Note: the PDK is modified. The flow below ran on ASAP7 with modified .lib files, in which the cells' delays, pin capacitances and power were randomly rescaled. The results are therefore not those of the original ASAP7. The other PDK files (.lef, .gds, wire RC) are unchanged.

$ cat config.mk
export PLATFORM = asap7
export DESIGN_NAME = dpad_event_conditioner
export DESIGN_NICKNAME = d
export VERILOG_FILES = /design/src/rtl/dpad_event_conditioner.sv
export SDC_FILE = /design/constraint.sdc
export NUM_CORES = 1
export LEC_CHECK = 0
export BC_NLDM_LIB_FILES = /design/modified/asap7sc7p5t_AO_RVT_FF_nldm_211120.lib /design/modified/asap7sc7p5t_INVBUF_RVT_FF_nldm_220122.lib /design/modified/asap7sc7p5t_OA_RVT_FF_nldm_211120.lib /design/modified/asap7sc7p5t_SIMPLE_RVT_FF_nldm_211120.lib /design/modified/asap7sc7p5t_SEQ_RVT_FF_nldm_220123.lib
export BUFFER_PORTS_ARGS = -buffer_cell BUFx2_ASAP7_75t_R
export CELL_PAD_IN_SITES_DETAIL_PLACEMENT = 1
export CELL_PAD_IN_SITES_GLOBAL_PLACEMENT = 2
export CORE_ASPECT_RATIO = 1.1
export CORE_UTILIZATION = 30
export CORNER = BC
export CTS_CLUSTER_SIZE = 20
export DETAILED_ROUTE_END_ITERATION = 10
export MAX_ROUTING_LAYER = M5
export PLACE_DENSITY_LB_ADDON = 0.3
export SYNTH_ARGS = -nofsm -noshare
export SYNTH_HDL_FRONTEND = slang
export SYNTH_SLANG_ARGS = --single-unit
$ cat constraint.sdc
# times in ps, capacitances in fF
create_clock -name clk -period 290 [get_ports clk]
set_clock_uncertainty 15 [all_clocks]
set_input_delay 72.5 -clock clk [delete_from_list [all_inputs] [get_ports clk]]
set_output_delay 72.5 -clock clk [all_outputs]
set_load 0.5 [all_outputs]
$ cat src/rtl/dpad_event_conditioner.sv
// D-pad front end: per-button 2-flop synchronizer and debouncer, registered release
// pulses, priority-encoded release event and a saturating idle timeout.
module dpad_event_conditioner #(
    parameter int DEBOUNCE_CYCLES = 50000,
    parameter int DB_W            = 16,
    parameter int TIMEOUT_BITS    = 25
) (
    input  logic       clk,
    input  logic       reset_,
    input  logic       up_,
    input  logic       down_,
    input  logic       left_,
    input  logic       right_,
    output logic [3:0] pressed,
    output logic       up_released,
    output logic       down_released,
    output logic       left_released,
    output logic       right_released,
    output logic       event_valid,
    output logic [1:0] event_code,
    output logic       event_multi,
    output logic       idle_timeout
);

    logic [3:0] raw;
    logic [3:0] fall;
    logic [3:0] rel;
    logic [1:0] code_next;
    logic [TIMEOUT_BITS-1:0] idle_reg;

    assign raw = {right_, left_, down_, up_};

    genvar gi;
    generate
        for (gi = 0; gi < 4; gi++) begin : g_btn
            logic            sync1_reg;
            logic            sync2_reg;
            logic            db_reg;
            logic            db_d_reg;
            logic            rel_reg;
            logic [DB_W-1:0] cnt_reg;
            logic            sampled;

            assign sampled = ~sync2_reg;

            always_ff @(posedge clk or negedge reset_) begin
                if (!reset_) begin
                    sync1_reg <= 1'b1;
                    sync2_reg <= 1'b1;
                    db_reg    <= 1'b0;
                    db_d_reg  <= 1'b0;
                    rel_reg   <= 1'b0;
                    cnt_reg   <= '0;
                end else begin
                    sync1_reg <= raw[gi];
                    sync2_reg <= sync1_reg;
                    db_d_reg  <= db_reg;
                    rel_reg   <= db_d_reg & ~db_reg;
                    if (sampled != db_reg) begin
                        if (cnt_reg == DB_W'(DEBOUNCE_CYCLES - 1)) begin
                            db_reg  <= sampled;
                            cnt_reg <= '0;
                        end else begin
                            cnt_reg <= cnt_reg + DB_W'(1);
                        end
                    end else begin
                        cnt_reg <= '0;
                    end
                end
            end

            // Falling edge of the debounced level, one cycle late so the pulse
            // and the event outputs are registered together.
            assign fall[gi]    = db_d_reg & ~db_reg;
            assign pressed[gi] = db_reg;
            assign rel[gi]     = rel_reg;
        end
    endgenerate

    assign up_released    = rel[0];
    assign down_released  = rel[1];
    assign left_released  = rel[2];
    assign right_released = rel[3];

    always_comb begin
        code_next = 2'd0;
        for (int i = 3; i >= 0; i--) begin
            if (fall[i]) code_next = 2'(i);
        end
    end

    always_ff @(posedge clk or negedge reset_) begin
        if (!reset_) begin
            event_valid <= 1'b0;
            event_code  <= 2'd0;
            event_multi <= 1'b0;
        end else begin
            event_valid <= |fall;
            event_multi <= |(fall & (fall - 4'd1));
            if (|fall) event_code <= code_next;
        end
    end

    // Only releases restart the idle count; presses leave it running.
    always_ff @(posedge clk or negedge reset_) begin
        if (!reset_) begin
            idle_reg <= '0;
        end else if (event_valid) begin
            idle_reg <= '0;
        end else if (!(&idle_reg)) begin
            idle_reg <= idle_reg + TIMEOUT_BITS'(1);
        end
    end

    assign idle_timeout = &idle_reg;

endmodule
$ cat asap7_excerpts/config.mk
# Some lines of asap7/config.mk
# The design's config.mk overrides what is set with ?=.
export DONT_USE_CELLS          = *x1p*_ASAP7* *xp*_ASAP7*
export DONT_USE_CELLS          += SDF* ICG*
export PLACE_DENSITY ?= 0.60
export MIN_ROUTING_LAYER       ?= M2
export MIN_CLK_ROUTING_LAYER   ?= M4
export MAX_ROUTING_LAYER       ?= M7
$ cat asap7_excerpts/tech.lef
# Some lines of asap7/lef/asap7_tech_1x_201209.lef
LAYER M2
  TYPE ROUTING ;
  DIRECTION HORIZONTAL ;
  WIDTH 0.018 ;
  PITCH 0.045 0.036 ;
END M2
LAYER M3
  TYPE ROUTING ;
  DIRECTION VERTICAL ;
  PITCH 0.036 ;
  WIDTH 0.018 ;
END M3
LAYER M4
  TYPE ROUTING ;
  DIRECTION HORIZONTAL ;
  PITCH 0.048 ;
  WIDTH 0.024 ;
END M4
LAYER M5
  TYPE ROUTING ;
  DIRECTION VERTICAL ;
  PITCH 0.048 ;
  WIDTH 0.024 ;
END M5
LAYER M6
  TYPE ROUTING ;
  DIRECTION HORIZONTAL ;
  PITCH 0.064 ;
  WIDTH 0.032 ;
END M6
LAYER M7
  TYPE ROUTING ;
  DIRECTION VERTICAL ;
  PITCH 0.064 ;
  WIDTH 0.032 ;
  TYPE ROUTING ;
  DIRECTION VERTICAL ;
END M7
# Some lines of asap7/lef/asap7sc7p5t_28_R_1x_220121a.lef
SITE asap7sc7p5t
  CLASS CORE ;
  SIZE 0.054 BY 0.270 ;
END asap7sc7p5t
$ cat asap7_excerpts/setRC.tcl
# Some lines of asap7/setRC.tcl
# Resistance in kohm and capacitance in fF, per um of wire. Final timing uses extracted values instead.
set_layer_rc -layer M2 -resistance 4.62311E-02 -capacitance 1.84542E-01
set_layer_rc -layer M3 -resistance 3.63251E-02 -capacitance 1.53955E-01
set_layer_rc -layer M4 -resistance 2.03083E-02 -capacitance 1.89434E-01
set_layer_rc -layer M5 -resistance 1.93005E-02 -capacitance 1.71593E-01
set_layer_rc -layer M6 -resistance 1.18619E-02 -capacitance 1.76146E-01
set_layer_rc -layer M7 -resistance 1.25311E-02 -capacitance 1.47030E-01
set_wire_rc -signal -resistance 3.23151E-02 -capacitance 1.73323E-01
set_wire_rc -clock -resistance 5.13971E-02 -capacitance 1.44549E-01
$ cat asap7_excerpts/modified/cells.lib
/* modified .lib (not the original values) */
/* Excerpt of the modified library that the flow read. Cells: for some kinds of gate, the type with
   the most total area after synthesis (run 1). Some cells of the worst setup path after layout (run
   1) are included. Delay tables are given for some arcs of that path, cut to the rows and columns
   near its slews and loads. The other tables are samples, cut to their first index points. All
   files have the units and conditions of the first. Other cells, attributes and tables are omitted.
   */
/* /design/modified/asap7sc7p5t_AO_RVT_FF_nldm_211120.lib (modified) */
library (asap7sc7p5t_AO_RVT_FF_nldm_211120) {
  delay_model : table_lookup;
  capacitive_load_unit (1,ff);
  leakage_power_unit : "1pW";
  time_unit : "1ps";
  voltage_unit : "1V";
  nom_voltage : 0.77;
  lu_table_template (delay_template_7x7_x1) {
    variable_1 : input_net_transition;
    variable_2 : total_output_net_capacitance;
  }
  cell (AOI21x1_ASAP7_75t_R) {
    area : 0.11664;
    leakage_power () {
      value : 137.347;
    }
    pin (Y) {
      direction : output;
      function : "(!A1 * !B) + (!A2 * !B)";
      timing () {
        related_pin : "A1";
        timing_sense : negative_unate;
        timing_type : combinational;
        cell_rise (delay_template_7x7_x1) {
          index_1 ("5, 10");
          index_2 ("0.36, 0.72");
          values ( \
            "4.47611, 5.25328", \
            "5.18126, 6.04524" \
          );
        }
      }
    }
    pin (A1) {
      direction : input;
      capacitance : 1.72331;
    }
    pin (A2) {
      direction : input;
      capacitance : 1.51478;
    }
    pin (B) {
      direction : input;
      capacitance : 1.72585;
    }
  }
}
/* /design/modified/asap7sc7p5t_INVBUF_RVT_FF_nldm_220122.lib (modified) */
library (asap7sc7p5t_INVBUF_RVT_FF_nldm_211120) {
  lu_table_template (delay_template_7x7_x1) {
    variable_1 : input_net_transition;
    variable_2 : total_output_net_capacitance;
  }
  cell (BUFx2_ASAP7_75t_R) {
    area : 0.0729;
    leakage_power () {
      value : 156.561;
    }
    pin (Y) {
      direction : output;
      function : "A";
    }
    pin (A) {
      direction : input;
      capacitance : 0.836711;
    }
  }
  cell (BUFx3_ASAP7_75t_R) {
    area : 0.08748;
    pin (Y) {
      direction : output;
      function : "A";
      timing () {
        related_pin : "A";
        timing_sense : positive_unate;
        timing_type : combinational;
        cell_rise (delay_template_7x7_x1) {
          index_1 ("10, 20, 40, 80");
          index_2 ("1.44, 2.88");
          values ( \
            "14.3093, 16.1076", \
            "17.2498, 19.0696", \
            "21.1427, 23.0301", \
            "26.1709, 28.1851" \
          );
        }
      }
    }
    pin (A) {
      direction : input;
      capacitance : 1.00559;
    }
  }
  cell (INVx1_ASAP7_75t_R) {
    area : 0.04374;
    leakage_power () {
      value : 66.8632;
    }
    pin (Y) {
      direction : output;
      function : "!A";
      timing () {
        related_pin : "A";
        timing_sense : negative_unate;
        timing_type : combinational;
        cell_rise (delay_template_7x7_x1) {
          index_1 ("5, 10");
          index_2 ("0.72, 1.44");
          values ( \
            "6.58952, 9.09509", \
            "8.46473, 11.2287" \
          );
        }
      }
    }
    pin (A) {
      direction : input;
      capacitance : 0.820459;
    }
  }
}
/* /design/modified/asap7sc7p5t_OA_RVT_FF_nldm_211120.lib (modified) */
library (asap7sc7p5t_OA_RVT_FF_nldm_211120) {
  lu_table_template (delay_template_7x7_x1) {
    variable_1 : input_net_transition;
    variable_2 : total_output_net_capacitance;
  }
  cell (OAI21x1_ASAP7_75t_R) {
    area : 0.11664;
    leakage_power () {
      value : 102.564;
    }
    pin (Y) {
      direction : output;
      function : "(!A1 * !A2) + (!B)";
      timing () {
        related_pin : "A1";
        timing_sense : negative_unate;
        timing_type : combinational;
        cell_rise (delay_template_7x7_x1) {
          index_1 ("5, 10, 20");
          index_2 ("0.72, 1.44, 2.88");
          values ( \
            "8.84396, 11.0664, 15.3665", \
            "10.5902, 12.7779, 17.0911", \
            "13.5046, 16.2104, 20.8307" \
          );
        }
      }
    }
    pin (A1) {
      direction : input;
      capacitance : 1.48705;
    }
    pin (A2) {
      direction : input;
      capacitance : 1.2947;
    }
    pin (B) {
      direction : input;
      capacitance : 1.65467;
    }
  }
}
/* /design/modified/asap7sc7p5t_SIMPLE_RVT_FF_nldm_211120.lib (modified) */
library (asap7sc7p5t_SIMPLE_RVT_FF_nldm_250407) {
  lu_table_template (delay_template_7x7) {
    variable_1 : input_net_transition;
    variable_2 : total_output_net_capacitance;
  }
  power_lut_template (power_template_7x7) {
    variable_1 : input_transition_time;
    variable_2 : total_output_net_capacitance;
  }
  cell (AND3x1_ASAP7_75t_R) {
    area : 0.08748;
    cell_leakage_power : 118.647;
    leakage_power () {
      value : 118.647;
    }
    pin (Y) {
      direction : output;
      function : "(A * B * C)";
      timing () {
        related_pin : "A";
        timing_sense : positive_unate;
        timing_type : combinational;
        cell_rise (delay_template_7x7) {
          index_1 ("5, 10, 20");
          index_2 ("0.72, 1.44, 2.88");
          values ( \
            "21.4861, 24.9781, 30.941", \
            "23.199, 26.6716, 32.6252", \
            "26.5944, 30.0853, 36.0577" \
          );
        }
      }
      internal_power () {
        related_pin : "C";
        rise_power (power_template_7x7) {
          index_1 ("5, 10, 20");
          index_2 ("0.72, 1.44, 2.88");
          values ( \
            "0.206411, 0.212017, 0.218781", \
            "0.200325, 0.20587, 0.212655", \
            "0.194678, 0.198305, 0.20435" \
          );
        }
      }
    }
    pin (A) {
      direction : input;
      capacitance : 0.947317;
    }
    pin (B) {
      direction : input;
      capacitance : 0.888048;
    }
    pin (C) {
      direction : input;
      capacitance : 0.935855;
    }
  }
  cell (MAJx2_ASAP7_75t_R) {
    area : 0.13122;
    cell_leakage_power : 139.002;
    leakage_power () {
      value : 139.002;
    }
    pin (Y) {
      direction : output;
      function : "(A * B) + (A * C) + (B * C)";
      timing () {
        related_pin : "A";
        timing_sense : positive_unate;
        timing_type : combinational;
        cell_rise (delay_template_7x7) {
          index_1 ("5, 10, 20");
          index_2 ("1.44, 2.88");
          values ( \
            "15.7411, 18.1764", \
            "17.1091, 19.5407", \
            "19.8154, 22.2397" \
          );
        }
      }
    }
    pin (A) {
      direction : input;
      capacitance : 0.851515;
    }
    pin (B) {
      direction : input;
      capacitance : 1.6134;
    }
    pin (C) {
      direction : input;
      capacitance : 1.38941;
    }
  }
  cell (NAND2x1_ASAP7_75t_R) {
    area : 0.08748;
    cell_leakage_power : 152.618;
    leakage_power () {
      value : 152.618;
    }
    pin (Y) {
      direction : output;
      function : "(!A) + (!B)";
      timing () {
        related_pin : "A";
        timing_sense : negative_unate;
        timing_type : combinational;
        cell_rise (delay_template_7x7) {
          index_1 ("5, 10, 20");
          index_2 ("0.72, 1.44, 2.88");
          values ( \
            "6.66925, 8.39119, 11.7384", \
            "8.07882, 9.81105, 13.181", \
            "10.5731, 12.6342, 16.137" \
          );
        }
      }
      internal_power () {
        related_pin : "B";
        rise_power (power_template_7x7) {
          index_1 ("5, 10, 20");
          index_2 ("0.72, 1.44, 2.88");
          values ( \
            "0.132086, 0.144413, 0.155691", \
            "0.12047, 0.131165, 0.143604", \
            "0.116364, 0.122762, 0.131345" \
          );
        }
      }
    }
    pin (A) {
      direction : input;
      capacitance : 1.2732;
    }
    pin (B) {
      direction : input;
      capacitance : 1.27505;
    }
  }
  cell (NOR2x1_ASAP7_75t_R) {
    area : 0.08748;
    cell_leakage_power : 64.2221;
    leakage_power () {
      value : 64.2221;
    }
    pin (Y) {
      direction : output;
      function : "(!A * !B)";
    }
    pin (A) {
      direction : input;
      capacitance : 1.43806;
    }
    pin (B) {
      direction : input;
      capacitance : 1.45753;
    }
  }
  cell (NOR3x1_ASAP7_75t_R) {
    area : 0.16038;
    pin (Y) {
      direction : output;
      function : "(!A * !B * !C)";
      timing () {
        related_pin : "C";
        timing_sense : negative_unate;
        timing_type : combinational;
        cell_rise (delay_template_7x7) {
          index_1 ("10, 20");
          index_2 ("1.44, 2.88");
          values ( \
            "11.2061, 14.8202", \
            "12.8351, 16.6443" \
          );
        }
      }
    }
    pin (A) {
      direction : input;
      capacitance : 1.8945;
    }
    pin (B) {
      direction : input;
      capacitance : 1.84337;
    }
    pin (C) {
      direction : input;
      capacitance : 1.7915;
    }
  }
  cell (OR3x1_ASAP7_75t_R) {
    area : 0.08748;
    cell_leakage_power : 116.491;
    leakage_power () {
      value : 116.491;
    }
    pin (Y) {
      direction : output;
      function : "(A) + (B) + (C)";
    }
    pin (A) {
      direction : input;
      capacitance : 0.719065;
    }
    pin (B) {
      direction : input;
      capacitance : 0.674506;
    }
    pin (C) {
      direction : input;
      capacitance : 0.710895;
    }
  }
  cell (OR3x2_ASAP7_75t_R) {
    area : 0.10206;
    pin (Y) {
      direction : output;
      function : "(A) + (B) + (C)";
      timing () {
        related_pin : "B";
        timing_sense : positive_unate;
        timing_type : combinational;
        cell_fall (delay_template_7x7) {
          index_1 ("20, 40");
          index_2 ("1.44, 2.88, 5.76, 11.52");
          values ( \
            "24.2167, 26.8087, 31.0135, 38.0729", \
            "27.9255, 30.5678, 34.8224, 41.8992" \
          );
        }
      }
    }
    pin (A) {
      direction : input;
      capacitance : 0.720028;
    }
    pin (B) {
      direction : input;
      capacitance : 0.674447;
    }
    pin (C) {
      direction : input;
      capacitance : 0.707749;
    }
  }
  cell (OR5x2_ASAP7_75t_R) {
    area : 0.13122;
    pin (Y) {
      direction : output;
      function : "(A) + (B) + (C) + (D) + (E)";
      timing () {
        related_pin : "D";
        timing_sense : positive_unate;
        timing_type : combinational;
        cell_fall (delay_template_7x7) {
          index_1 ("10, 20, 40");
          index_2 ("2.88, 5.76");
          values ( \
            "38.094, 43.1856", \
            "39.5566, 44.6522", \
            "42.1569, 47.2512" \
          );
        }
      }
    }
    pin (A) {
      direction : input;
      capacitance : 0.623989;
    }
    pin (B) {
      direction : input;
      capacitance : 0.574797;
    }
    pin (C) {
      direction : input;
      capacitance : 0.572609;
    }
    pin (D) {
      direction : input;
      capacitance : 0.572473;
    }
    pin (E) {
      direction : input;
      capacitance : 0.618643;
    }
  }
  cell (TIEHIx1_ASAP7_75t_R) {
    area : 0.04374;
    cell_leakage_power : 1.76429;
    leakage_power () {
      value : 1.76429;
    }
    pin (H) {
      direction : output;
      function : "1";
    }
  }
  cell (XOR2x2_ASAP7_75t_R) {
    area : 0.16038;
    cell_leakage_power : 283.896;
    leakage_power () {
      value : 283.896;
    }
    pin (Y) {
      direction : output;
      function : "(A * !B) + (!A * B)";
      timing () {
        related_pin : "A";
        timing_sense : non_unate;
        timing_type : combinational;
        cell_rise (delay_template_7x7) {
          index_1 ("5, 10");
          index_2 ("1.44, 2.88");
          values ( \
            "32.3898, 36.0148", \
            "34.4473, 38.0781" \
          );
        }
      }
    }
    pin (A) {
      direction : input;
      capacitance : 1.33441;
    }
    pin (B) {
      direction : input;
      capacitance : 1.44953;
    }
  }
}
/* /design/modified/asap7sc7p5t_SEQ_RVT_FF_nldm_220123.lib (modified) */
library (asap7sc7p5t_SEQ_RVT_FF_nldm_220123) {
  lu_table_template (delay_template_7x7) {
    variable_1 : input_net_transition;
    variable_2 : total_output_net_capacitance;
  }
  power_lut_template (passive_power_template_7x1) {
    variable_1 : input_transition_time;
  }
  cell (DFFASRHQNx1_ASAP7_75t_R) {
    area : 0.37908;
    leakage_power () {
      value : 200.205;
    }
    pin (QN) {
      direction : output;
      function : "IQN";
      timing () {
        related_pin : "CLK";
        timing_sense : non_unate;
        timing_type : rising_edge;
        cell_fall (delay_template_7x7) {
          index_1 ("5, 10, 20");
          index_2 ("1.44, 2.88");
          values ( \
            "33.1614, 38.3404", \
            "34.4219, 39.6015", \
            "36.7146, 41.9013" \
          );
        }
      }
    }
    pin (CLK) {
      direction : input;
      capacitance : 0.493089;
      internal_power () {
        when : "(!D * !RESETN * !SETN * !QN)";
        rise_power (passive_power_template_7x1) {
          index_1 ("5, 10, 20");
          values ( \
            "0.30105, 0.296694, 0.292475" \
          );
        }
      }
    }
    pin (D) {
      direction : input;
      capacitance : 0.61096;
    }
    pin (RESETN) {
      direction : input;
      capacitance : 0.786851;
    }
    pin (SETN) {
      direction : input;
      capacitance : 1.14117;
    }
    ff (IQN,IQNN) {
      clear : "!SETN";
      clocked_on : "CLK";
      next_state : "!D";
      preset : "!RESETN";
    }
  }
}
(results with the modified .lib)
# Word-level counts from Yosys, hierarchy flattened
# Cells that the tools add are included.
# classes
mux,14
magnitude_cmp,0
n_reduce_logical,7
div,0
bitwise_logic,13
n_mul,0
n_shift,0
n_eq_ne,9
add_sub_neg,6
# ops
operator,count
16-bit two-way mux,8
16-bit by 1-bit adder with 16-bit output (second input constant),4
16-bit equality test (second input constant),4
25-bit two-way mux,2
25-bit by 1-bit adder with 25-bit output (second input constant),1
25-bit AND reduction,1
2-bit two-way mux,4
1-bit inverter,8
2-bit AND reduction,4
4-bit OR reduction,2
1-bit AND,4
4-bit AND,1
1-bit != test,4
4-bit by 1-bit subtractor with 4-bit output (second input constant),1
2-bit != test (second input constant),1
# totals
rom_bits,0
reg_bits,113
inputBits,6
ramBits,0
mem_count,0
latchBits,0

# Depth between registers and ports, before layout
# Gate-level depths: netlist (run 1).
# depth
word_depth,6
depth_mapped,7
ltp_nobuf,5

# Worst setup path before layout (run 1)
# OpenSTA, ideal clock, no wires.
# synth_timing
path_type,register -> output
start,reg idle_reg[12]
end,out idle_timeout
stages_incl_launch_ff,6
arrival_ps,172.3
path_buffers,2
required_time_ps,202.5
path_slack_ps,30.2
path_cell_list,DFFASRHQNx1 OR4x2 OR5x1 BUFx3 NOR3x1 BUFx3
# synth_between
elab_chain_len,1
# synth_lines
element,line_no,rtl
start: declaration,29,logic [TIMEOUT_BITS-1:0] idle_reg;
start signal: assignment,111,idle_reg <= idle_reg + TIMEOUT_BITS'(1);
25-bit AND reduction,115,assign idle_timeout = &idle_reg;
end: declaration,22,output logic idle_timeout
# Every way passes these cells.

# Worst setup path in the final report (run 1)
# layout_timing
start,reg idle_reg[19]
end,out idle_timeout
# The elaborated chain is that of the path after synthesis.

# Use of the excerpt's cells after synthesis (run 1)
# synth_cell_usage
cell,count,total_area_um2
DFFASRHQNx1,113,42.836
AND3x1,53,4.636
NAND2x1,44,3.849
OAI21x1,24,2.799
OR3x1,31,2.712
XOR2x2,13,2.085
INVx1,40,1.750
NOR2x1,12,1.050
BUFx2,12,0.875
NOR3x1,5,0.802
AOI21x1,4,0.467
BUFx3,4,0.350
MAJx2,1,0.131
OR3x2,1,0.102
TIEHIx1,1,0.044
types not in the excerpt (17),122,12.932
total,480,77.420

# Cell delays on the worst setup path of the routed design (run 1)
# Extracted parasitics: loads include the wires, and delays are computed at the effective capacitance, not at the whole load.
# layout_path_start
path_type,register -> output
launch_clk_at_ps,77.1
# layout_path_arcs
cell,arc,edges,input_wire_delay_ps,input_slew_ps,fanout,output_load_fF,cell_delay_ps,t_out_ps
DFFASRHQNx1,CLK -> QN,rise -> fall,0.0,13.0,3,2.84,40.0,117.1
OR3x2,B -> Y,fall -> fall,0.4,22.2,3,3.04,27.3,144.7
OR5x2,D -> Y,fall -> fall,0.5,13.2,2,3.12,38.9,184.1
NOR3x1,C -> Y,fall -> rise,0.3,16.7,2,2.40,14.7,199.1
BUFx3,A -> Y,rise -> rise,0.3,25.5,1,0.97,17.7,217.1
# layout_capture
arrival_ps,217.3
required_time_ps,202.5
path_slack_ps,-14.8

(results with the modified .lib)
==> flow_metrics.py, run 1 <==
metrics = {
    "status": {
        "status": "finished, violations left",
        "violations": "negative setup slack",
    },
    "detailed_routing": {
        "drtIter0Drc": 91,
        "drt_first_pass_iters": 4,
        "wl_m4_um": 60,
        "drc": 0,
        "drt_wl_total_um": 1410,
        "avgViaCountPerCell": 6.34,
        "routedWlPerCell_um": 1.80,
        "drt-m2-wl_um": 601,
        "drtAntennaViolNets": 0,
        "vias": 4986,
        "wl_m3_um": 725,
    },
    "synthesis": {
        "syn_area_per_cell_um2": 0.161,
        "synth_flop_cell": "DFFASRHQNx1",
        "synthArstFlopShare": 1.00,
        "ys_ff_latch": 113,
        "synthAdderAreaFrac": 0.00169,
        "synth_top_area_cell": "DFFASRHQNx1",
        "netlist.area_leader.share": 0.553,
        "synthTopCellsByArea": "DFFASRHQNx1 55%, AND3x1 6.0%, NAND2x1 5.0%",
        "synth_xor_xnor_area_share": 0.0394,
        "yosysSeqAreaShare": 0.553,
        "yosysMostFrequentCell": "DFFASRHQNx1",
        "ys_warn_count": 1,
        "synth.cell_area_um2": 77.4,
        "ys_types": 32,
        "synthSimpleGateAreaFrac": 0.274,
        "synth_comb_area_leader": "simple AND/OR/NAND/NOR gates",
        "synth_compound_area_frac": 0.0928,
        "synthTopCellsByCount": "113 x DFFASRHQNx1, 53 x AND3x1, 44 x NAND2x1",
        "postSynthCellCount": 480,
    },
    "cells_and_area": {
        "layout.nets": 656,
        "largest_reg_flops": 64,
        "seq_area_um2": 42.8,
        "n_antenna_cell": 0,
        "fillers": 1425,
        "area_growth_pct": 22.2,
        "multi_input_comb_area_um2": 31.6,
        "drive_gt1_frac": 0.282,
    },
    "critical_path": {
        "cp.required_ps": 203,
        "critPathArrivalTime_ps": 217,
        "cp-end-kind": "primary output",
        "startpoint_type": "flip-flop",
        "path_class": "flip-flop to primary output",
        "crit_fanout": 3,
    },
    "die": {
        "die_width_um": 17.3,
        "core_area_um2": 256,
        "die_y_um": 18.8,
        "start_util": 0.303,
        "placementRows": 62,
        "ioPinCount": 19,
        "die_area_um2": 326,
    },
    "sta": {
        "rsz0062_at_grt": "yes",
        "finalCritPeriodShare": 1.05,
        "tightest_slew_ps": 78.7,
        "fin_ws_ps": -14.8,
        "slew_viol_final": 0,
        "final_hold_viol_count": 0,
        "tns_ps": -14.8,
        "relSlewSlack": 0.754,
        "clock.fmax_mhz": 3280,
        "min_period_ps": 305,
        "setup_viol": 1,
    },
    "global_route": {
        "grt_overflow": 0,
        "grt.total_usage": 0.0715,
        "grt_max_degree": 30,
        "grt_pass1_wl_um": 2380,
        "grt_pass1_vias": 4914,
    },
    "worst_hold_path": {
        "min_path_type": "input pin to flip-flop",
    },
    "clocking": {
        "cts_num_sinks": 113,
        "cts.clk_slew.worst_paths_ps": 13,
        "clock_path_buffers": 2,
        "htree_levels": 4,
        "clockRootBuffer": "BUFx4",
        "clock_latency_ps": 78,
        "cts_tree": "done",
        "cts-buffers-inserted": 17,
    },
    "placement": {
        "dp_hpwl_um": 954,
        "place_ws_ps": 23.8,
        "place_congestion": 0.592,
        "port_buffers": 18,
    },
    "pwr": {
        "leakagePower_nw": 69.3,
        "p_per_area_nw_per_um2": 11500,
        "peakVddDrop_v": 0.00459,
    },
    "flow_run": {
        "cap_violations": 0,
    },
}
[logic make-up after synthesis]
logic type	Yosys count
and+or+nand+nor	228
DFF	113
AOI/OAI and AO/OA	62
buffers and inverters	56
xor gates and xnor gates	19
other	1
adders and majority gates	1
[layer usage]
metal	track usage	part of all wire	vias to the layer above
M1	-	-	1885
M2	0.125	0.43	2941
M3	0.112	0.51	133
M4	0.0149	0.042	27
M5	0.0157	0.018	0
M6	-	0	0
M7	-	0	-
[cell type report]
type	count	area share
clock buffer	26	0.0513
multi-input combinational	310	0.334
timing repair buffer	55	0.0475
tie	113	0.0523
inverter	40	0.0185
tap	124	0.0382
clock inverter	6	0.00509
sequential	113	0.453
[power breakdown]
group	switching (mW)	internal (mW)	leakage (nW)	total, mW
clock	0.291	0.422	8.86	0.713
sequential	0.0100	0.314	12.2	0.324
combinational	0.0390	0.0137	48.3	0.0527
total	0.340	0.750	69.3	1.09
[stage by stage]
step	cell area [µm²]	cells	power (mW)	hold slack, ps	util
3_3_place_gp	87.0	728	0.381	13.8	0.340
3_5_place_dp	87.0	728	0.382	13.8	0.340
4_1_cts	94.1	782	1.10	5.17	0.368
6_report	94.6	787	1.09	8.05	0.370
5_1_grt	94.6	787	1.13	4.47	0.370
2_1_floorplan	82.3	592	0.364	13.1	-
[final timing paths]
| check | startpoint | to | slack, ps | depth (start not counted) |
|---|---|---|---|---|
| min | right_ | g_btn[3].sync1_reg | 8 | 3 |
| min in group asynchronous | reset_ | idle_reg[4] | 17 | 3 |
| max in group asynchronous | reset_ | g_btn[2].sync2_reg | 185 | 3 |
| max reg2reg | idle_reg[19] | idle_reg[14] | 27 | 7 |
| min reg2reg | g_btn[3].sync1_reg | g_btn[3].sync2_reg | 11 | 1 |
| max | idle_reg[19] | idle_timeout | -15 | 4 |
[worst max-delay path, stage by stage (launching register included)]
cell and delay (ps):
DFFASRHQNx1 40, OR3x2 27, OR5x2 39, NOR3x1 15, BUFx3 18
[cell usage in the layout (no fill, tap or decap), drive strengths merged, types with 4 or more instances in the layout]
master	count
OR2	23
OA211	11
DFFASRHQN	113
OAI21	24
OA21	14
AND2	20
INV	46
AOI21	4
TIEHI	113
OR5	15
AND3	53
XNOR2	6
XOR2	13
AO21	5
NOR3	5
NAND2	44
BUF	81
NOR2	12
OR3	32
AND4	5
OR4	18
[what timing repair did]
action                                  4_1_cts  5_1_grt
hold buffers                                 10        0
endpoints found under the hold margin        12        0
pin swaps                                     5        3
gates resized for setup                       4        1
endpoints found under the setup margin        1        1
setup buffers                                12        5
No activity file was read; power rests on OpenSTA's default activity.
==> run 2: changes to the inputs <==
--- a/config.mk
+++ b/config.mk
@@ -10,12 +10,14 @@
 export CELL_PAD_IN_SITES_DETAIL_PLACEMENT = 1
 export CELL_PAD_IN_SITES_GLOBAL_PLACEMENT = 2
 export CORE_ASPECT_RATIO = 1.1
+export CORE_MARGIN = 1
 export CORE_UTILIZATION = 30
 export CORNER = BC
 export CTS_CLUSTER_SIZE = 20
 export DETAILED_ROUTE_END_ITERATION = 10
 export MAX_ROUTING_LAYER = M5
-export PLACE_DENSITY_LB_ADDON = 0.3
+export PLACE_DENSITY = 0.59
 export SYNTH_ARGS = -nofsm -noshare
 export SYNTH_HDL_FRONTEND = slang
 export SYNTH_SLANG_ARGS = --single-unit
+export TNS_END_PERCENT = 10
(results with the modified .lib)
==> run 2 against run 1 <==
- the flow still finishes with violations (negative setup slack)
- global-route usage up 0.095 points
- routed wire length fell by 0.57%
- via count shrank 1.9%
- count of clock-buffer cells in the layout increased by 1
- die area is the same
- critical endpoint unchanged
- highest routed layer unchanged
==> flow_metrics.py, run 2 (same netlist as run 1, synthesis figures left out) <==
metrics = {
    "status": {
        "status": "finished, violations left",
        "violations": "negative setup slack",
    },
    "critical_path": {
        "critPathArrivalTime_ps": 216,
        "rrSetupSlack_ps": 32,
        "startpoint_type": "flip-flop",
        "cp.required_ps": 203,
        "path_class": "flip-flop to primary output",
        "reg2regPathDepth": 5,
        "crit_fanout": 2,
        "cp-end-kind": "primary output",
    },
    "die": {
        "die_y_um": 18.8,
        "start_util": 0.303,
        "die_area_um2": 326,
        "ioPinCount": 19,
        "die_width_um": 17.3,
        "placementRows": 62,
        "core_area_um2": 256,
    },
    "cells_and_area": {
        "layout_common_cells": "113 x DFFASRHQNx1, 113 x TIEHIx1, 53 x AND3x1",
        "area_growth_pct": 21.9,
        "fillers": 1479,
        "largest_reg_flops": 64,
        "multi_input_comb_area_um2": 31.6,
        "seq_area_um2": 42.8,
        "final_util": 0.369,
        "drive_gt1_frac": 0.277,
        "layout.nets": 655,
        "fin_cells": 784,
        "final_cell_area_um2": 94.4,
        "n_antenna_cell": 0,
    },
    "detailed_routing": {
        "drt_first_pass_iters": 3,
        "routedWlPerCell_um": 1.79,
        "drt_wl_total_um": 1410,
        "vias": 4889,
        "drtAntennaViolNets": 0,
        "drtIter0Drc": 122,
        "drc": 0,
        "avgViaCountPerCell": 6.24,
    },
    "pwr": {
        "combPwrFrac": 0.049,
        "p_per_area_nw_per_um2": 11400,
        "p_seq_frac": 0.301,
        "peakVddDrop_v": 0.00458,
        "power_frac_clock": 0.649,
        "leakagePower_nw": 68.8,
        "p_total_mw": 1.08,
        "p_sw_mw": 0.324,
        "switching_share": 0.301,
        "p_int_mw": 0.752,
    },
    "global_route": {
        "grt_pass1_vias": 5002,
        "grt_max_degree": 37,
        "grt.total_usage": 0.0725,
        "grt_overflow": 0,
        "grt_pass1_wl_um": 2390,
    },
    "placement": {
        "dp_hpwl_um": 966,
        "place_ws_ps": 28.4,
        "place_congestion": 0.579,
        "placed_area_um2": 87.2,
        "placed_cells": 730,
        "port_buffers": 18,
    },
    "sta": {
        "clock.fmax_mhz": 3300,
        "setup_viol": 1,
        "finalCritPeriodShare": 1.05,
        "relSlewSlack": 0.706,
        "min_period_ps": 303,
        "rsz0062_at_grt": "yes",
        "final_hold_viol_count": 0,
        "tightest_slew_ps": 94.0,
        "fin_ws_ps": -13.3,
        "slew_viol_final": 0,
    },
    "flow_run": {
        "cap_violations": 0,
    },
    "clocking": {
        "clock_path_buffers": 2,
        "cts_tree": "done",
        "clockRootBuffer": "BUFx4",
        "clock_latency_ps": 77,
        "cts.clk_slew.worst_paths_ps": 12,
        "htree_levels": 4,
        "cts_num_sinks": 113,
        "cts-buffers-inserted": 17,
    },
    "worst_hold_path": {
        "min_path_type": "input pin to asynchronous set/reset pin",
    },
}
-- run 2: changes by cell type in the layout (fill, tap and decap cells not counted) --
cell	previous run	this run
INVx4	3	0
OR4x2	3	2
OR4x1	15	16
BUFx6f	1	2
BUFx2	26	25
-- run 2: per-stage QoR --
| stage | setup TNS (ps) | hold slack [ps] |
|---|---|---|
| 4_1_cts | -16.7 | 6.11 |
| 5_1_grt | -21.2 | 4.23 |
| 6_report | -13.3 | 8.88 |
| 3_3_place_gp | 0 | 13.4 |
| 2_1_floorplan | 0 | 13.1 |
| 3_5_place_dp | 0 | 13.6 |
-- run 2: worst paths after layout --
kind                                startpoint                   end
max                               idle_reg[12]          idle_timeout
min                                     reset_          idle_reg[20]
max reg2reg                g_btn[2].cnt_reg[0]  g_btn[2].cnt_reg[15]
min reg2reg                 g_btn[2].sync1_reg    g_btn[2].sync2_reg
max in group asynchronous               reset_   g_btn[3].cnt_reg[8]
min in group clk                         down_    g_btn[1].sync1_reg
-- run 2: power groups by stage --
stage	logic, mW	clock network [mW]	registers, mW
final	0.0533	0.699	0.324
after global routing	0.0579	0.732	0.325
after CTS	0.0537	0.713	0.324
after detailed placement	0.0507	0	0.332
after global placement	0.0507	0	0.331
after floorplan	0.0330	0	0.331
-- run 2: cell type report --
type,instances,area share
well taps,124,0.0383
flip-flops and latches,113,0.454
clock inverters,3,0.00232
inverters,40,0.0185
tie cells,113,0.0524
repair buffers,54,0.0474
clock buffers,27,0.0524
multi-input cells,310,0.335
-- run 2: what timing repair did --
item                                   in CTS  in global routing
setup endpoints to repair                   1                  1
pin swaps                                   5                  1
gates resized for setup                     4                  0
hold buffers                                9                  0
endpoints found under the hold margin      11                  0
setup buffers                              15                  0
-- run 2: layer usage --
layer / track usage / share of wire / vias to the layer above / routed length [µm]
M1: - / - / 1881 / -
M2: 0.121 / 0.42 / 2884 / 596
M3: 0.117 / 0.52 / 97 / 732
M4: 0.0172 / 0.035 / 27 / 49
M5: 0.0159 / 0.019 / 0 / 27
M6: - / 0 / 0 / 0
M7: - / 0 / - / 0
-- run 2: critical path: stages (launching register included) --
cell,delay [ps]
DFFASRHQNx1,37
OR4x2,31
OR5x2,38
NOR3x1,15
BUFx3,18
==> run 3: changes to the inputs <==
--- a/config.mk
+++ b/config.mk
@@ -5,6 +5,7 @@
 export SDC_FILE = /design/constraint.sdc
 export NUM_CORES = 1
 export LEC_CHECK = 0
+export ABC_AREA = 1
 export BC_NLDM_LIB_FILES = /design/modified/asap7sc7p5t_AO_RVT_FF_nldm_211120.lib /design/modified/asap7sc7p5t_INVBUF_RVT_FF_nldm_220122.lib /design/modified/asap7sc7p5t_OA_RVT_FF_nldm_211120.lib /design/modified/asap7sc7p5t_SIMPLE_RVT_FF_nldm_211120.lib /design/modified/asap7sc7p5t_SEQ_RVT_FF_nldm_220123.lib
 export BUFFER_PORTS_ARGS = -buffer_cell BUFx2_ASAP7_75t_R
 export CELL_PAD_IN_SITES_DETAIL_PLACEMENT = 1
@@ -16,8 +17,7 @@
 export CTS_CLUSTER_SIZE = 20
 export DETAILED_ROUTE_END_ITERATION = 10
 export MAX_ROUTING_LAYER = M5
-export PLACE_DENSITY = 0.59
+export PLACE_DENSITY = 0.61
 export SYNTH_ARGS = -nofsm -noshare
 export SYNTH_HDL_FRONTEND = slang
 export SYNTH_SLANG_ARGS = --single-unit
-export TNS_END_PERCENT = 10
(results with the modified .lib)
==> run 3 against run 2 <==
- the run ends with negative hold slack, negative setup slack unresolved
- power down 3.6%
- sequential share of layout area down 5.6 points
- area after synthesis up 17%
- critical endpoint unchanged
- largest power group unchanged
==> flow_metrics.py, run 3 <==
metrics = {
    "global_route": {
        "grtUsagem4": 0.0181,
        "grt_pass1_wl_um": 2830,
        "grt_pass1_vias": 5880,
        "m2_usage": 0.126,
        "busiest_layer": "M2",
        "grt.total_usage": 0.0761,
        "grt_overflow": 0,
        "grt_max_degree": 48,
        "m3_usage": 0.124,
    },
    "pwr": {
        "leakagePower_nw": 81.8,
        "p_int_mw": 0.722,
        "power_frac_clock": 0.638,
        "switching_share": 0.304,
        "peakVddDrop_v": 0.00406,
        "p_seq_frac": 0.310,
        "combPwrFrac": 0.053,
        "p_total_mw": 1.04,
        "p_per_area_nw_per_um2": 9640,
        "p_sw_mw": 0.315,
    },
    "clocking": {
        "cts_tree": "done",
        "htree_levels": 4,
        "clock_path_buffers": 2,
        "clock_latency_ps": 83,
        "cts-buffers-inserted": 17,
        "clockRootBuffer": "BUFx4",
        "cts.clk_slew.worst_paths_ps": 13,
        "cts_num_sinks": 113,
    },
    "synthesis": {
        "netlist.area_leader.share": 0.473,
        "yosysSeqAreaShare": 0.473,
        "synthTopCellsByArea": "DFFASRHQNx1 47%, NOR2x1 7.9%, NAND2x1 6.4%",
        "synthArstFlopShare": 1.00,
        "synthAdderAreaFrac": 0,
        "synth.cell_area_um2": 90.5,
        "ys_warn_count": 1,
        "ys_types": 29,
        "synth_flop_cell": "DFFASRHQNx1",
        "synth_comb_area_leader": "simple AND/OR/NAND/NOR gates",
        "synth_top_area_cell": "DFFASRHQNx1",
        "synth_xor_xnor_area_share": 0.0372,
        "synthSimpleGateAreaFrac": 0.292,
        "synth_compound_area_frac": 0.137,
        "postSynthCellCount": 627,
        "ys_ff_latch": 113,
        "yosysMostFrequentCell": "DFFASRHQNx1",
        "synthTopCellsByCount": "113 x DFFASRHQNx1, 93 x INVx1, 82 x NOR2x1",
        "syn_area_per_cell_um2": 0.144,
    },
    "sta": {
        "relSlewSlack": 0.595,
        "clock.fmax_mhz": 3270,
        "tns_ps": -15.5,
        "tightest_slew_ps": 130,
        "finalCritPeriodShare": 1.05,
        "fin_hold_ws_ps": -3.05,
        "fin_ws_ps": -15.5,
        "slew_viol_final": 0,
        "min_period_ps": 305,
        "setup_viol": 1,
        "final_hold_viol_count": 1,
        "rsz0062_at_grt": "yes",
    },
    "die": {
        "die_y_um": 20.2,
        "die_area_um2": 375,
        "placementRows": 67,
        "core_area_um2": 299,
        "start_util": 0.303,
        "ioPinCount": 19,
        "die_width_um": 18.6,
    },
    "detailed_routing": {
        "avgViaCountPerCell": 6.09,
        "routedWlPerCell_um": 1.79,
        "drt_first_pass_iters": 3,
        "drtAntennaViolNets": 0,
        "drc": 0,
        "drtIter0Drc": 72,
        "drt_wl_total_um": 1690,
        "vias": 5753,
    },
    "critical_path": {
        "critPathArrivalTime_ps": 218,
        "path_class": "flip-flop to primary output",
        "startpoint_type": "flip-flop",
        "cp-end-kind": "primary output",
        "cp.required_ps": 203,
        "crit_fanout": 2,
    },
    "cells_and_area": {
        "largest_reg_flops": 64,
        "area_growth_pct": 18.9,
        "drive_gt1_frac": 0.175,
        "layout.nets": 806,
        "final_util": 0.360,
        "fin_cells": 944,
        "layout_common_cells": "113 x DFFASRHQNx1, 113 x TIEHIx1, 93 x INVx1",
        "n_antenna_cell": 0,
    },
    "status": {
        "violations": "negative hold slack, negative setup slack",
        "status": "finished, violations left",
    },
    "placement": {
        "placed_cells": 882,
        "port_buffers": 18,
        "place_congestion": 0.569,
        "dp_hpwl_um": 1210,
    },
    "flow_run": {
        "cap_violations": 0,
    },
    "worst_hold_path": {
        "min_path_type": "input pin to asynchronous set/reset pin",
    },
}
## run 3: changes by cell type after synthesis, moves of 14 or more
cell / change
OR2x2: -15
INVx1: +53
AO21x1: +58
AOI21x1: +35
OAI21x1: -20
NOR2x1: +70
OR4x1: +14
NAND2x1: +22
NAND3x1: +18
AND3x1: -35
OR3x1: -28
## run 3: cell type report
type                            instances  area (µm²)
Multi-Input combinational cell        403        42.2
Inverter                               94        4.16
Clock inverter                          1      0.0437
Fill cell                            1728         191
Sequential cell                       113        42.8
Clock buffer                           28        4.74
Tie cell                              113        4.94
Timing Repair Buffer                   58        4.78
Tap cell                              134        3.91
## run 3: power groups by stage
stage / Clock, mW / Sequential, mW / Combinational [mW]
detailed placement: 0 / 0.329 / 0.0523
finish: 0.661 / 0.322 / 0.0545
global route: 0.696 / 0.322 / 0.0589
floorplan: 0 / 0.328 / 0.0355
global placement: 0 / 0.329 / 0.0519
CTS: 0.676 / 0.322 / 0.0547
## run 3: metrics by stage
step	setup WS (ps)	area [µm²]
finish	-15.5	108
global route	-27.0	108
CTS	-20.1	108
detailed placement	27.4	100
global placement	29.8	100
floorplan	42.9	95.4
## run 3: final timing paths
kind / startpoint / end / cells past startpoint / slack (ps)
max in group asynchronous: reset_ / g_btn[1].sync1_reg / 2 / 190
worst min register to register: g_btn[1].sync1_reg / g_btn[1].sync2_reg / 1 / 11
worst max-delay path: idle_reg[11] / idle_timeout / 8 / -15
worst min-delay path: reset_ / g_btn[2].cnt_reg[3] / 2 / -3
min in group clk: right_ / g_btn[3].sync1_reg / 3 / 3
worst max register to register: idle_reg[11] / idle_reg[17] / 10 / 52
## run 3: layer usage
metal	wire length, µm	up-vias	part of all wire
M1	-	2265	-
M2	692	3353	0.41
M3	903	108	0.54
M4	58	27	0.034
M5	33	0	0.020
M6	0	0	0
M7	0	-	0
## run 3: repair_timing
item | 4_1_cts | 5_1_grt
pin swaps | 11 | 2
gates resized for setup | 2 | 0
endpoints found under the setup margin | 1 | 1
setup buffers | 24 | 1
hold buffers | 8 | 0
hold endpoints to repair | 4 | 0
## run 3: cell families (layout without fill, tap and decap cells)
group                     count (synthesis)  after routing
xor gates and xnor gates                 21             21
DFF                                     113            113
AOI/OAI and AO/OA                       119            119
buffers and inverters                   110            181
and+or+nand+nor                         263            263
other                                     1            113
## run 3: worst max-delay path: stages, from the launching register on
cell and delay, ps:
DFFASRHQNx1 39, NOR2x1 13, NAND2x1 14, NOR2x1 14
NAND2x2 13, NOR2x2 11, NAND2x2 10, INVx2 8
BUFx3 14
